$ cat src/rtl/mem_pkg.sv
// Shared state encoding, grant-policy codes and default widths for the memory arbiter.
package mem_pkg;

   typedef enum logic [1:0] {
      StIdle = 2'd0,
      StBusy = 2'd1,
      StResp = 2'd2
   } arb_state_e;

   localparam int unsigned ArbFixed      = 0;
   localparam int unsigned ArbRoundRobin = 1;

   localparam int unsigned DefNumCh     = 3;
   localparam int unsigned DefAddrBits  = 16;
   localparam int unsigned DefLineBits  = 128;
   localparam int unsigned DefTimeout   = 64;

endpackage

$ cat src/rtl/rr_arbiter.sv
// Combinational grant selection: fixed priority (lowest index) or round-robin from ptr_i.
module rr_arbiter
   import mem_pkg::*;
#(
   parameter int unsigned NUM_CH = DefNumCh,
   localparam int unsigned IdxW  = $clog2(NUM_CH)
) (
   input  logic [NUM_CH-1:0] req_i,
   input  logic [IdxW-1:0]   ptr_i,
   input  logic              mode_i,
   output logic [NUM_CH-1:0] grant_o,
   output logic [IdxW-1:0]   idx_o
);

   logic [IdxW-1:0] start;
   int unsigned     cand;
   logic            found;

   // Fixed priority is round-robin search anchored at channel 0.
   assign start = mode_i ? ptr_i : '0;

   // Scan channels from start, wrapping at NUM_CH-1, and take the first requester.
   always_comb begin
      grant_o = '0;
      idx_o   = '0;
      found   = 1'b0;
      cand    = 0;
      for (int unsigned k = 0; k < NUM_CH; k++) begin
         cand = 32'(start) + k;
         if (cand >= NUM_CH) begin
            cand = cand - NUM_CH;
         end
         if (!found && req_i[cand[IdxW-1:0]]) begin
            found                      = 1'b1;
            grant_o[cand[IdxW-1:0]]    = 1'b1;
            idx_o                      = cand[IdxW-1:0];
         end
      end
   end

endmodule

$ cat src/rtl/mem_arbiter.sv
// Arbitrates several cache-line requesters onto one backing-memory port, one
// transaction at a time, with an optional downstream timeout.
module mem_arbiter
   import mem_pkg::*;
#(
   parameter int unsigned NUM_CH    = DefNumCh,
   parameter int unsigned ADDR_BITS = DefAddrBits,
   parameter int unsigned LINE_BITS = DefLineBits,
   parameter int unsigned ARB_MODE  = ArbRoundRobin,
   parameter int unsigned TIMEOUT   = DefTimeout
) (
   input  logic                        clk,
   input  logic                        rst,
   input  logic [NUM_CH-1:0]           ch_req,
   input  logic [NUM_CH-1:0]           ch_we,
   input  logic [NUM_CH*ADDR_BITS-1:0] ch_addr,
   input  logic [NUM_CH*LINE_BITS-1:0] ch_wline,
   output logic [NUM_CH-1:0]           ch_valid,
   output logic [LINE_BITS-1:0]        ch_rline,
   output logic                        ch_err,
   output logic                        dn_req,
   output logic                        dn_we,
   output logic [ADDR_BITS-1:0]        dn_addr,
   output logic [LINE_BITS-1:0]        dn_wline,
   input  logic                        dn_valid,
   input  logic [LINE_BITS-1:0]        dn_rline,
   output logic                        busy
);

   localparam int unsigned IdxW  = $clog2(NUM_CH);
   localparam int unsigned WaitW = (TIMEOUT > 1) ? $clog2(TIMEOUT + 1) : 1;

   arb_state_e           state_q;
   logic [IdxW-1:0]      ptr_q;
   logic [IdxW-1:0]      ptr_nxt;
   logic [IdxW-1:0]      grant_idx;
   logic [NUM_CH-1:0]    grant;
   logic [NUM_CH-1:0]    gnt_q;
   logic [WaitW-1:0]     wait_q;
   logic                 timeout_hit;
   logic [NUM_CH-1:0]    ch_valid_q;
   logic [LINE_BITS-1:0] ch_rline_q;
   logic                 ch_err_q;
   logic                 dn_req_q;
   logic                 dn_we_q;
   logic [ADDR_BITS-1:0] dn_addr_q;
   logic [LINE_BITS-1:0] dn_wline_q;

   rr_arbiter #(
      .NUM_CH (NUM_CH)
   ) u_rr_arbiter (
      .req_i   (ch_req),
      .ptr_i   (ptr_q),
      .mode_i  (ARB_MODE == ArbRoundRobin),
      .grant_o (grant),
      .idx_o   (grant_idx)
   );

   // Pointer moves one past the winner so the winner gets lowest priority next time.
   assign ptr_nxt = (32'(grant_idx) == NUM_CH - 1) ? '0 : grant_idx + 1'b1;

   // Fires on the BUSY cycle that would bring the wait count up to TIMEOUT.
   assign timeout_hit = (TIMEOUT != 0) && ((32'(wait_q) + 32'd1) == TIMEOUT);

   // Transaction FSM; all outputs are registered here. dn_valid wins over a same-cycle timeout.
   always_ff @(posedge clk or posedge rst) begin
      if (rst) begin
         state_q    <= StIdle;
         ptr_q      <= '0;
         gnt_q      <= '0;
         wait_q     <= '0;
         ch_valid_q <= '0;
         ch_rline_q <= '0;
         ch_err_q   <= 1'b0;
         dn_req_q   <= 1'b0;
         dn_we_q    <= 1'b0;
         dn_addr_q  <= '0;
         dn_wline_q <= '0;
      end else begin
         ch_valid_q <= '0;
         ch_err_q   <= 1'b0;
         unique case (state_q)
            StIdle: begin
               if (|ch_req) begin
                  gnt_q      <= grant;
                  ptr_q      <= ptr_nxt;
                  wait_q     <= '0;
                  dn_req_q   <= 1'b1;
                  dn_we_q    <= ch_we[grant_idx];
                  dn_addr_q  <= ch_addr[32'(grant_idx) * ADDR_BITS +: ADDR_BITS];
                  dn_wline_q <= ch_wline[32'(grant_idx) * LINE_BITS +: LINE_BITS];
                  state_q    <= StBusy;
               end
            end
            StBusy: begin
               if (dn_valid) begin
                  ch_rline_q <= dn_we_q ? '0 : dn_rline;
                  ch_valid_q <= gnt_q;
                  dn_req_q   <= 1'b0;
                  state_q    <= StResp;
               end else if (timeout_hit) begin
                  ch_rline_q <= '0;
                  ch_valid_q <= gnt_q;
                  ch_err_q   <= 1'b1;
                  dn_req_q   <= 1'b0;
                  state_q    <= StResp;
               end else begin
                  wait_q <= wait_q + 1'b1;
               end
            end
            StResp: begin
               state_q <= StIdle;
            end
            default: begin
               state_q <= StIdle;
            end
         endcase
      end
   end

   assign ch_valid = ch_valid_q;
   assign ch_rline = ch_rline_q;
   assign ch_err   = ch_err_q;
   assign dn_req   = dn_req_q;
   assign dn_we    = dn_we_q;
   assign dn_addr  = dn_addr_q;
   assign dn_wline = dn_wline_q;
   assign busy     = (state_q != StIdle);

endmodule

$ cat config.mk
export PLATFORM = ihp-sg13g2
export DESIGN_NAME = mem_arbiter
export DESIGN_NICKNAME = d
export VERILOG_FILES = /design/src/rtl/mem_pkg.sv /design/src/rtl/rr_arbiter.sv /design/src/rtl/mem_arbiter.sv
export SDC_FILE = /design/constraint.sdc
export NUM_CORES = 1
export LEC_CHECK = 0
export ABC_AREA = 1
export BUFFER_PORTS_ARGS = -buffer_cell sg13g2_buf_2
export CAP_MARGIN = 20
export CORE_ASPECT_RATIO = 1.4
export CORE_MARGIN = 20
export CORE_UTILIZATION = 36
export DETAILED_ROUTE_END_ITERATION = 12
export SLEW_MARGIN = 20
export SYNTH_ARGS = -nofsm -noshare
export SYNTH_HDL_FRONTEND = slang
export SYNTH_SLANG_ARGS = --single-unit
$ cat constraint.sdc
create_clock -name clk -period 7.9 [get_ports clk]
set_input_delay 2.37 -clock clk [delete_from_list [all_inputs] [get_ports clk]]
set_output_delay 2.37 -clock clk [all_outputs]
set_load 0.1 [all_outputs]
Word level (Yosys, flattened, before mapping):

Index checks and enable logic that the tools add are counted.

* output and inout bits: 279
* flip-flop bits (word level): 292

* add/subtract/negate cells: 8
* equal/unequal tests: 7
* shift-type cells: 2
* bitwise operators: 2
* magnitude comparators: 10
* muxes and demuxes: 47
* reduce and logical (&&, ||, !) cells: 17

Operators by type and width (number)
* 128-bit 2-to-1 mux: 3
* 384-bit by 10-bit indexed part select with 128-bit output: 1
* 48-bit by 7-bit indexed part select with 16-bit output: 1
* 7-bit 2-to-1 mux: 3
* 2-bit 2-to-1 mux: 10
* 3-bit 2-to-1 mux: 6
* 1-bit 2-to-1 mux: 15
* 7-bit one-hot mux with 2 select lines: 1
* 2-bit by 3-bit less-than comparator with 1-bit output, second input constant: 4
* 7-bit by 1-bit adder with 8-bit output, second input constant: 1
* 1-bit binary-select mux with 2-bit select: 4
* 8-bit by 7-bit == test with 1-bit output, second input constant: 1
* 7-bit by 1-bit adder with 7-bit output, second input constant: 1
* 1-bit demux with 2-bit select: 3
* 2-bit by 1-bit >= comparator with 1-bit output, second input constant: 3
* 3-bit by 2-bit >= comparator with 1-bit output, second input constant: 2
* 2-bit inequality test, second input constant: 3
* 3-bit OR: 2
* 2-bit AND reduction: 3
* 2-bit nonzero test: 3
* 2-bit subtractor, second input constant: 3
* 1-bit logical AND: 5
* 2-bit one-hot mux with 2 select lines: 1
* 4-bit AND reduction: 1
* other kinds (12): 13

Longest topological paths before layout:

Gate-level depths: netlist of run 1.

* depth in word-level cells: 13
* mapped depth: 16

Hierarchy:

A second synthesis of run 1 with hierarchy kept.

* cells, all modules: 1539
* area, all modules: 26129.2 µm²

By module, submodules not included
* mem_arbiter: cells each 1491, times used 1, area an instance 25735.4 µm², seq. area each 14304.7 µm²
* rr_arbiter: cells each 48, times used 1, area an instance 393.7 µm², seq. area each 0.0 µm²

Least setup slack after synthesis of run 1:

OpenSTA, ideal clock, no wires.

* kind: input to register
* start point: in ch_req[2]
* end point: reg dn_wline_q[38] (netlist: dn_wline[38])
* setup time: 0.120 ns
* path buffers: 5
* data arrival time: 3.301 ns
* stages: 11
* setup slack: 4.478 ns
* cell sequence: buf_1 > nor3_1 > nor2_1 > buf_2 > inv_1 > buf_8 > buf_4 > buf_1 > a21oi_1 > nand3_1 > nand2_1

* longest elaborated chain between the ends: 10
* elaborated cells between the ends (all ways): 18

Ends and longest elaborated chain
* from (decl): RTL line mem_arbiter.sv:14 `input logic [NUM_CH-1:0] ch_req,`
* 1-bit binary-select mux with 2-bit select: RTL line rr_arbiter.sv:33 `if (!found && req_i[cand[IdxW-1:0]]) begin`
* 1-bit 2-to-1 mux (implied by the code): RTL line rr_arbiter.sv:33
* 1-bit 2-to-1 mux: RTL line rr_arbiter.sv:33
* 1-bit logical NOT: RTL line rr_arbiter.sv:33
* 1-bit logical AND: RTL line rr_arbiter.sv:33
* 1-bit 2-to-1 mux: RTL line rr_arbiter.sv:33
* 1-bit logical NOT: RTL line rr_arbiter.sv:33
* 1-bit logical AND: RTL line rr_arbiter.sv:33
* 2-bit 2-to-1 mux: RTL line rr_arbiter.sv:33
* 384-bit by 10-bit indexed part select with 128-bit output: RTL line mem_arbiter.sv:91 `dn_wline_q <= ch_wline[32'(grant_idx) * LINE_BITS +: LINE_BITS];`
* to (signal assigned): RTL line mem_arbiter.sv:91
* to (decl): RTL line mem_arbiter.sv:47 `logic [LINE_BITS-1:0] dn_wline_q;`

Parallel ways exist; a longest one is shown, timed or not. The select of a mux whose other input is x is not followed.
A chain may end at the register's enable or synchronous reset.

Final worst setup path of run 1:

* start point: in ch_req[1]
* end point: reg dn_wline_q[90] (netlist: dn_wline[90])

The elaborated chain is that of the path after synthesis.

==> key figures, run 1 <==
Routing
  • Final ANT Viol Nets: 0
  • Via count: 18100
  • Metal4 wire len: 2680 um
  • Detailed-route wire length: 102000 um
  • DRT Pass-1 Iters: 5
  • DR DRC count: 0
  • DRT Metal2 WL: 43100 um
  • Via density: 5.55
  • DR WL Metal3: 56400 um
  • Iter 0 DRT Violations: 1108
  • WL per Instance: 31.2 um

Layout
  • Final nets: 3839
  • Area delta synth->final: 30.5%
  • Fill cell count: 5283
  • Share of layout cells above drive strength 1: 0.288
  • Commonest non-fill, non-tap cell in the layout: buf_2
  • Most frequent cells in the layout: buf_2 (847), nand3_1 (564), nand2_1 (453)
  • Fin area: 0.0404 mm2
  • N_diodes: 0

Critical path
  • Slowest CP cell: buf_1
  • CP peak stage delay: 200 ps
  • Worst-path cell chain: buf_2 -> nand2_1 -> nand3_1 -> nor2_2 -> a21oi_2 -> buf_1 -> buf_1 -> buf_1 -> buf_1 -> buf_1 -> buf_1 -> buf_1 -> nand3_1 -> nand3_1 -> nand2_1
  • Crit path top cell by count: buf_1
  • CP endpoint kind: register
  • CP Max Fanout: 8
  • Crit path required time: 8050 ps
  • Critical Path Source Type: input pin
  • CP arrival: 4350 ps
  • Setup CP Type: input pin to register

Clock tree
  • Resize count post-CTS: 0
  • H-tree levels: 3
  • Clock Path Buffers: 3
  • CTS Sinks: 291
  • Setup repair bufs after CTS: 0
  • Clock Latency Late Sink: 270 ps
  • Clk slew on worst S/H paths: 20 ps
  • Root buffer cell: buf_16
  • Hold Buf Count CTS: 0
  • CTS tree: done
  • CTS buffer count: 46

Timing
  • Fmax: 238 MHz
  • Final setup vio count: 0
  • RSZ-0062 raised after global routing: false
  • Final hold vios: 0
  • Worst Tran Pin Value: 320 ps
  • Worst Clk Skew: 4.80 ps
  • Setup TNS Final: 0 ps
  • Fin Hold WS: 283 ps
  • Max-fanout violation count: 0
  • Period utilisation layout: 0.532
  • Max Slew Vio Count: 0
  • Slew margin rel.: 0.873
  • Min Tclk post-route: 4200 ps

Yosys
  • Sequential share of the synthesized area: 0.461
  • Syn nets: 2822
  • Synthesized cell area: 0.0309 mm2
  • Gate Count Post-Synth: 2253
  • Synth cell types: 25
  • Register bit total from synthesis: 291
  • Synthesized area per cell: 13.7 um2
  • Yosys warns: 1

Floorplanning
  • Num rows: 91
  • Die Y: 387 um
  • Die Area: 0.111 mm2
  • Placeable Area: 0.0850 mm2
  • I/O pins: 848
  • Initial core utilization: 0.364
  • Die Wd: 288 um
  • Tapcell count: 0

Pwr
  • Leakage: 3010 nW
  • PwrDens: 246 mW/mm2
  • Maximum vdd drop: 4.36 mV

Place
  • Placed cell area: 0.0381 mm2
  • Final HPWL DP: 88100 um
  • Buffers on Ports: 847
  • Final GP Congestion: 0.657

Global route
  • Grt total ovfl: 0
  • First-pass GRT wire length: 143000 um
  • Vias in the first global route: 18700
  • Initial antenna violation count: 0
  • Largest net degree at the start of global routing: 9
  • Total GRT Usage: 0.115

Flow run
  • Max-Cap Viols: 0

Worst hold path
  • Hold WC Path Type: register to register

Status
  • Outcome: finished clean
worst max-delay path: cells and delay by family:
family / cells / cell delay, ps
buf+inv: 8 / 1320
compound gates: 1 / 100
simple gates: 6 / 550
synthesized netlist by cell type:
cell type  count  area (um2)
a21o_1         1        12.7
a21oi_1      128        1160
a21oi_2       27         392
a22oi_1        1        10.8
buf_1         44         319
buf_16         7         318
buf_2         53         481
buf_4         18         261
buf_8         56        1320
dfrbpq_1     291       14300
inv_1        433        2360
inv_4          2        21.8
nand2_1      453        3290
nand2_2        9        98.0
nand2b_1       2        18.1
nand3_1      564        5120
nand4_1        2        21.8
nor2_1        14         102
nor2_2         6        65.3
nor2b_1        4        36.3
nor2b_2        1        12.7
nor3_1         6        54.4
nor3_2         1        16.3
o21ai_1      129        1170
xnor2_1        1        14.5
final cells by class:
cell class                 count  area, um2  area share
multi-input combinational   1349      11600       0.287
clock buffer                  50       2270      0.0562
inverter                     435       2380      0.0589
timing repair buffer        1147       9860       0.244
sequential                   291      14300       0.353
where the power goes:
part	total, W	internal, W	switching, W
registers	0.00324	0.00300	0.000232
clock network	0.00139	0.000920	0.000465
logic	0.00532	0.00118	0.00414
registers in the layout (all words and copies together) (netlist names), 2 cells and up:
name / count
gnt_q: 2
dn_addr: 16
ch_valid: 3
ptr_q: 2
state_q: 2
wait_q: 7
ch_rline: 128
dn_wline: 128
through the flow:
stage | utilization | worst slack, ps | cells | power, W
after floorplan | - | 413 | 2253 | 0.00765
after global placement | 0.448 | 3520 | 3222 | 0.00853
after detailed placement | 0.448 | 3450 | 3222 | 0.00854
after CTS | 0.475 | 3760 | 3272 | 0.00994
after global routing | 0.475 | 3550 | 3272 | 0.0104
final | 0.475 | 3700 | 3272 | 0.00995
cells by family (layout without fill, tap and decap cells):
logic type / count (synthesis) / after routing / synth area share
simple gates: 1062 / 1062 / 0.285
compound gates: 286 / 286 / 0.0888
flops: 291 / 291 / 0.461
xor+xnor: 1 / 1 / 0.000469
buf+inv: 613 / 1632 / 0.164
layer usage:
| metal | GRT usage | part of all wire | vias to the layer above |
|---|---|---|---|
| Metal1 | - | - | 9395 |
| Metal4 | 0.00172 | 0.026 | 8 |
| Metal3 | 0.225 | 0.55 | 391 |
| Metal5 | 0 | 0.00045 | - |
| Metal2 | 0.233 | 0.42 | 8354 |
final timing paths:
| kind | startpoint | endpoint | slack (ps) | cells past startpoint |
|---|---|---|---|---|
| worst max-delay path | ch_req[1] | dn_wline[90] | 3700 | 15 |
| worst min-delay path | gnt_q[2] | ch_valid[2] | 280 | 2 |
| worst max register to register | ptr_q[0] | dn_wline[90] | 5420 | 15 |
| worst min register to register | gnt_q[2] | ch_valid[2] | 280 | 2 |
| max in group asynchronous | rst | dn_wline[33] | 4080 | 8 |
| min in group asynchronous | rst | ch_rline[107] | 2480 | 2 |
No activity file was read; power rests on OpenSTA's default activity.
==> inputs of run 2 (changes only) <==
- PLACE_DENSITY: not set -> 0.65
- clock period: 7.9 -> 3.5 ns (I/O delays scaled with it)
==> key figures, run 2 (synthesis gave the netlist of run 1 again) <==
Status
  • Outcome: finished clean

Routing
  • DR WL Metal3: 56500 um
  • DRT Metal2 WL: 44900 um
  • Via count: 18600
  • Metal4 wire len: 3830 um
  • WL per Instance: 32.0 um
  • Detailed-route wire length: 105000 um
  • DRT Pass-1 Iters: 5
  • Iter 0 DRT Violations: 1149
  • Final ANT Viol Nets: 0
  • DR DRC count: 0
  • Via density: 5.66

Pwr
  • Design Power: 0.0226 W
  • PwrDens: 557 mW/mm2
  • Leakage: 3010 nW
  • Maximum vdd drop: 13.9 mV

Clock tree
  • CTS tree: done
  • Clock Latency Late Sink: 270 ps
  • Resize count post-CTS: 0
  • CTS buffer count: 46
  • Hold Buf Count CTS: 0
  • Clk slew on worst S/H paths: 20 ps
  • Setup repair bufs after CTS: 0
  • Root buffer cell: buf_16
  • CTS Sinks: 291
  • Clock Path Buffers: 3
  • H-tree levels: 3

Layout
  • Storage cell area: 0.0143 mm2
  • Fin util: 0.478
  • Commonest non-fill, non-tap cell in the layout: buf_2
  • Area of the multi-input gates: 0.0116 mm2
  • N_diodes: 0
  • Area delta synth->final: 31.3%
  • Share of layout cells above drive strength 1: 0.293
  • Fill cell count: 5230
  • Final nets: 3861
  • Most frequent cells in the layout: buf_2 (863), nand3_1 (564), nand2_1 (453)

Timing
  • Fin Hold WS: 279 ps
  • RSZ-0062 raised after global routing: false
  • Worst Clk Skew: 6.57 ps
  • Min Tclk post-route: 2550 ps
  • Fmax: 392 MHz
  • Max-fanout violation count: 0
  • Max Slew Vio Count: 0
  • Final setup vio count: 0
  • Slew margin rel.: 0.816
  • Final hold vios: 0
  • Period utilisation layout: 0.729
  • Worst Tran Pin Value: 460 ps
  • Setup TNS Final: 0 ps

Global route
  • Initial antenna violation count: 0
  • Vias in the first global route: 19300
  • Largest net degree at the start of global routing: 9
  • Grt total ovfl: 0
  • Total GRT Usage: 0.119
  • First-pass GRT wire length: 149000 um

Critical path
  • CP arrival: 2700 ps
  • Critical Path Source Type: input pin
  • CP endpoint kind: register
  • Crit path required time: 3650 ps
  • CP Max Fanout: 8
  • Flop2flop setup slack: 1320 ps
  • Setup CP Type: input pin to register

Floorplanning
  • Num rows: 91
  • Initial core utilization: 0.364
  • I/O pins: 848
  • Die Y: 387 um
  • Tapcell count: 0
  • Placeable Area: 0.0850 mm2
  • Die Area: 0.111 mm2
  • Die Wd: 288 um

Worst hold path
  • Hold WC Path Type: register to register

Place
  • Final GP Congestion: 0.675
  • Final HPWL DP: 90600 um
  • Buffers on Ports: 847

Flow run
  • Max-Cap Viols: 0
## run 2: worst max-delay path, cell delays in order
cell and delay [ps]:
buf_2 70, nand2_1 100, nand3_1 140, nor2_2 90, nand2_2 80, buf_1 170, buf_1 160, buf_1 150
buf_1 170, buf_1 190, nand3_1 120, nand2_1 50, nand3_1 100, nand2_1 50
## run 2: worst paths after layout
check / startpoint / end / cells past startpoint
min: gnt_q[0] / ch_valid[0] / 2
min reg2reg: gnt_q[0] / ch_valid[0] / 2
min in group asynchronous: rst / dn_wline[50] / 3
max: ch_req[1] / dn_addr[8] / 14
max reg2reg: ptr_q[0] / dn_addr[8] / 14
max in group asynchronous: rst / ch_rline[54] / 6
## run 2: through the flow
| stage | cell area, um2 | cells | setup WS (ps) |
|---|---|---|---|
| 2_1_floorplan | 30900 | 2253 | 971 |
| 5_1_grt | 40600 | 3294 | 842 |
| 6_report | 40600 | 3294 | 947 |
| 3_5_place_dp | 38300 | 3244 | 695 |
| 4_1_cts | 40600 | 3294 | 1030 |
| 3_3_place_gp | 38300 | 3244 | 777 |
## run 2: cell type report
class / count / area share
multi-input combinational: 1349 / 0.285
inverter: 435 / 0.0587
clock buffer: 50 / 0.0558
sequential: 291 / 0.351
timing repair buffer: 1169 / 0.249
## run 2: power breakdown
group | total, W | switching, W | internal [W]
Clock | 0.00312 | 0.00104 | 0.00208
Sequential | 0.00734 | 0.000559 | 0.00678
Combinational | 0.0122 | 0.00939 | 0.00277
## run 2: metal layers
metal | global-route usage | share of wire | up-vias
Metal2 | 0.249 | 0.43 | 8606
Metal5 | 0 | 0.00097 | -
Metal4 | 0.00456 | 0.036 | 14
Metal3 | 0.225 | 0.54 | 581
Metal1 | - | - | 9444
==> inputs of run 3 (changes only) <==
- PLACE_DENSITY: 0.65 -> not set
- clock period: 3.5 -> 2.4 ns (I/O delays scaled with it)
==> key figures, run 3 (synthesis gave the netlist of run 1 again) <==
Status
  • Outcome: finished clean

Timing
  • Max Slew Vio Count: 0
  • Final setup vio count: 0
  • Setup TNS Final: 0 ps
  • Worst Tran Pin Value: 561 ps
  • Min Tclk post-route: 2130 ps
  • Fin Hold WS: 277 ps
  • Final setup margin: 273 ps
  • Max-fanout violation count: 0
  • Final hold vios: 0
  • Period utilisation layout: 0.886
  • Fmax: 470 MHz
  • Slew margin rel.: 0.776
  • Worst Clk Skew: 6.05 ps
  • RSZ-0062 raised after global routing: false

Routing
  • Detailed-route wire length: 106000 um
  • Iter 0 DRT Violations: 1097
  • DRT Pass-1 Iters: 6
  • Via count: 18900
  • Via density: 5.67
  • Final ANT Viol Nets: 0
  • DR DRC count: 0
  • WL per Instance: 31.9 um

Floorplanning
  • Die Wd: 288 um
  • I/O pins: 848
  • Tapcell count: 0
  • Die Y: 387 um
  • Num rows: 91
  • Placeable Area: 0.0850 mm2
  • Die Area: 0.111 mm2
  • Initial core utilization: 0.364

Place
  • Dpl ws: 11.6 ps
  • Placed cell count: 3275
  • Buffers on Ports: 847
  • Final HPWL DP: 91600 um
  • Placed cell area: 0.0389 mm2
  • Final GP Congestion: 0.674

Critical path
  • CP endpoint kind: register
  • Crit path required time: 2540 ps
  • CP arrival: 2270 ps
  • Worst R2R Path Depth: 13
  • Setup CP Type: input pin to register
  • Critical Path Source Type: input pin
  • CP Max Fanout: 8

Clock tree
  • Resize count post-CTS: 0
  • Hold Buf Count CTS: 0
  • Setup repair bufs after CTS: 0
  • Root buffer cell: buf_16
  • Clk slew on worst S/H paths: 30 ps
  • Clock Latency Late Sink: 270 ps
  • CTS Sinks: 291
  • H-tree levels: 3
  • CTS tree: done
  • CTS buffer count: 46
  • Clock Path Buffers: 3

Global route
  • Largest net degree at the start of global routing: 9
  • Vias in the first global route: 19600
  • Metal3 usage: 0.224
  • First-pass GRT wire length: 150000 um
  • Routing usage on Metal2: 0.253
  • Total GRT Usage: 0.120
  • Global Route Metal4 Usage: 0.00218
  • Initial antenna violation count: 0
  • Grt total ovfl: 0
  • Gr busiest metal: Metal2

Layout
  • Final nets: 3892
  • Area delta synth->final: 33.2%
  • Fill cell count: 5155
  • Share of layout cells above drive strength 1: 0.306
  • Area of the multi-input gates: 0.0116 mm2
  • Most frequent cells in the layout: buf_2 (894), nand3_1 (564), nand2_1 (453)
  • N_diodes: 0
  • Fin area: 0.0412 mm2
  • Commonest non-fill, non-tap cell in the layout: buf_2
  • Layout Cells excl Fill: 3325
  • Storage cell area: 0.0143 mm2

Pwr
  • Maximum vdd drop: 20.3 mV
  • PwrDens: 815 mW/mm2
  • Leakage: 2990 nW

Worst hold path
  • Hold WC Path Type: register to register
  • Hold path cells: 2

Flow run
  • Max-Cap Viols: 0
## run 3: cell types whose count changed in the layout (fill, tap and decap cells not counted), sizes merged
cell  change
buf      +31
## run 3: critical path, cell delays in order
cell	delay, ps
buf_2	70
nand2_1	80
nand3_1	220
nor2_2	140
nand2_2	120
nand2_2	110
buf_8	110
buf_8	70
buf_1	160
buf_1	230
a21oi_1	120
nand3_1	70
nand2_1	50
## run 3: power by group
group	switching [W]	total, W	internal, W
clock	0.00153	0.00456	0.00303
sequential	0.000897	0.0108	0.00989
combinational	0.0138	0.0182	0.00444
## run 3: worst paths after layout
path / slack [ps] / end / start
max: 270 / dn_wline[22] / ch_req[1]
min: 280 / ch_valid[2] / gnt_q[2]
max reg2reg: 380 / dn_wline[22] / ptr_q[1]
min reg2reg: 280 / ch_valid[2] / gnt_q[2]
max in group asynchronous: 950 / ch_rline[49] / rst
min in group asynchronous: 720 / ch_rline[1] / rst
## run 3: per-stage QoR
step	util	power [W]
3_3_place_gp	0.457	0.0287
5_1_grt	0.485	0.0350
3_5_place_dp	0.458	0.0289
2_1_floorplan	-	0.0251
6_report	0.485	0.0336
4_1_cts	0.485	0.0335
## run 3: final cells by class
type | count | area share
Multi-Input combinational cell | 1349 | 0.281
Timing Repair Buffer | 1200 | 0.260
Inverter | 435 | 0.0579
Clock buffer | 50 | 0.0550
Sequential cell | 291 | 0.346
## run 3: per-layer routing
layer | up-vias | routed length, um
Metal1 | 9511 | -
Metal3 | 548 | 56500
Metal2 | 8783 | 45800
Metal5 | - | 201
Metal4 | 10 | 3360
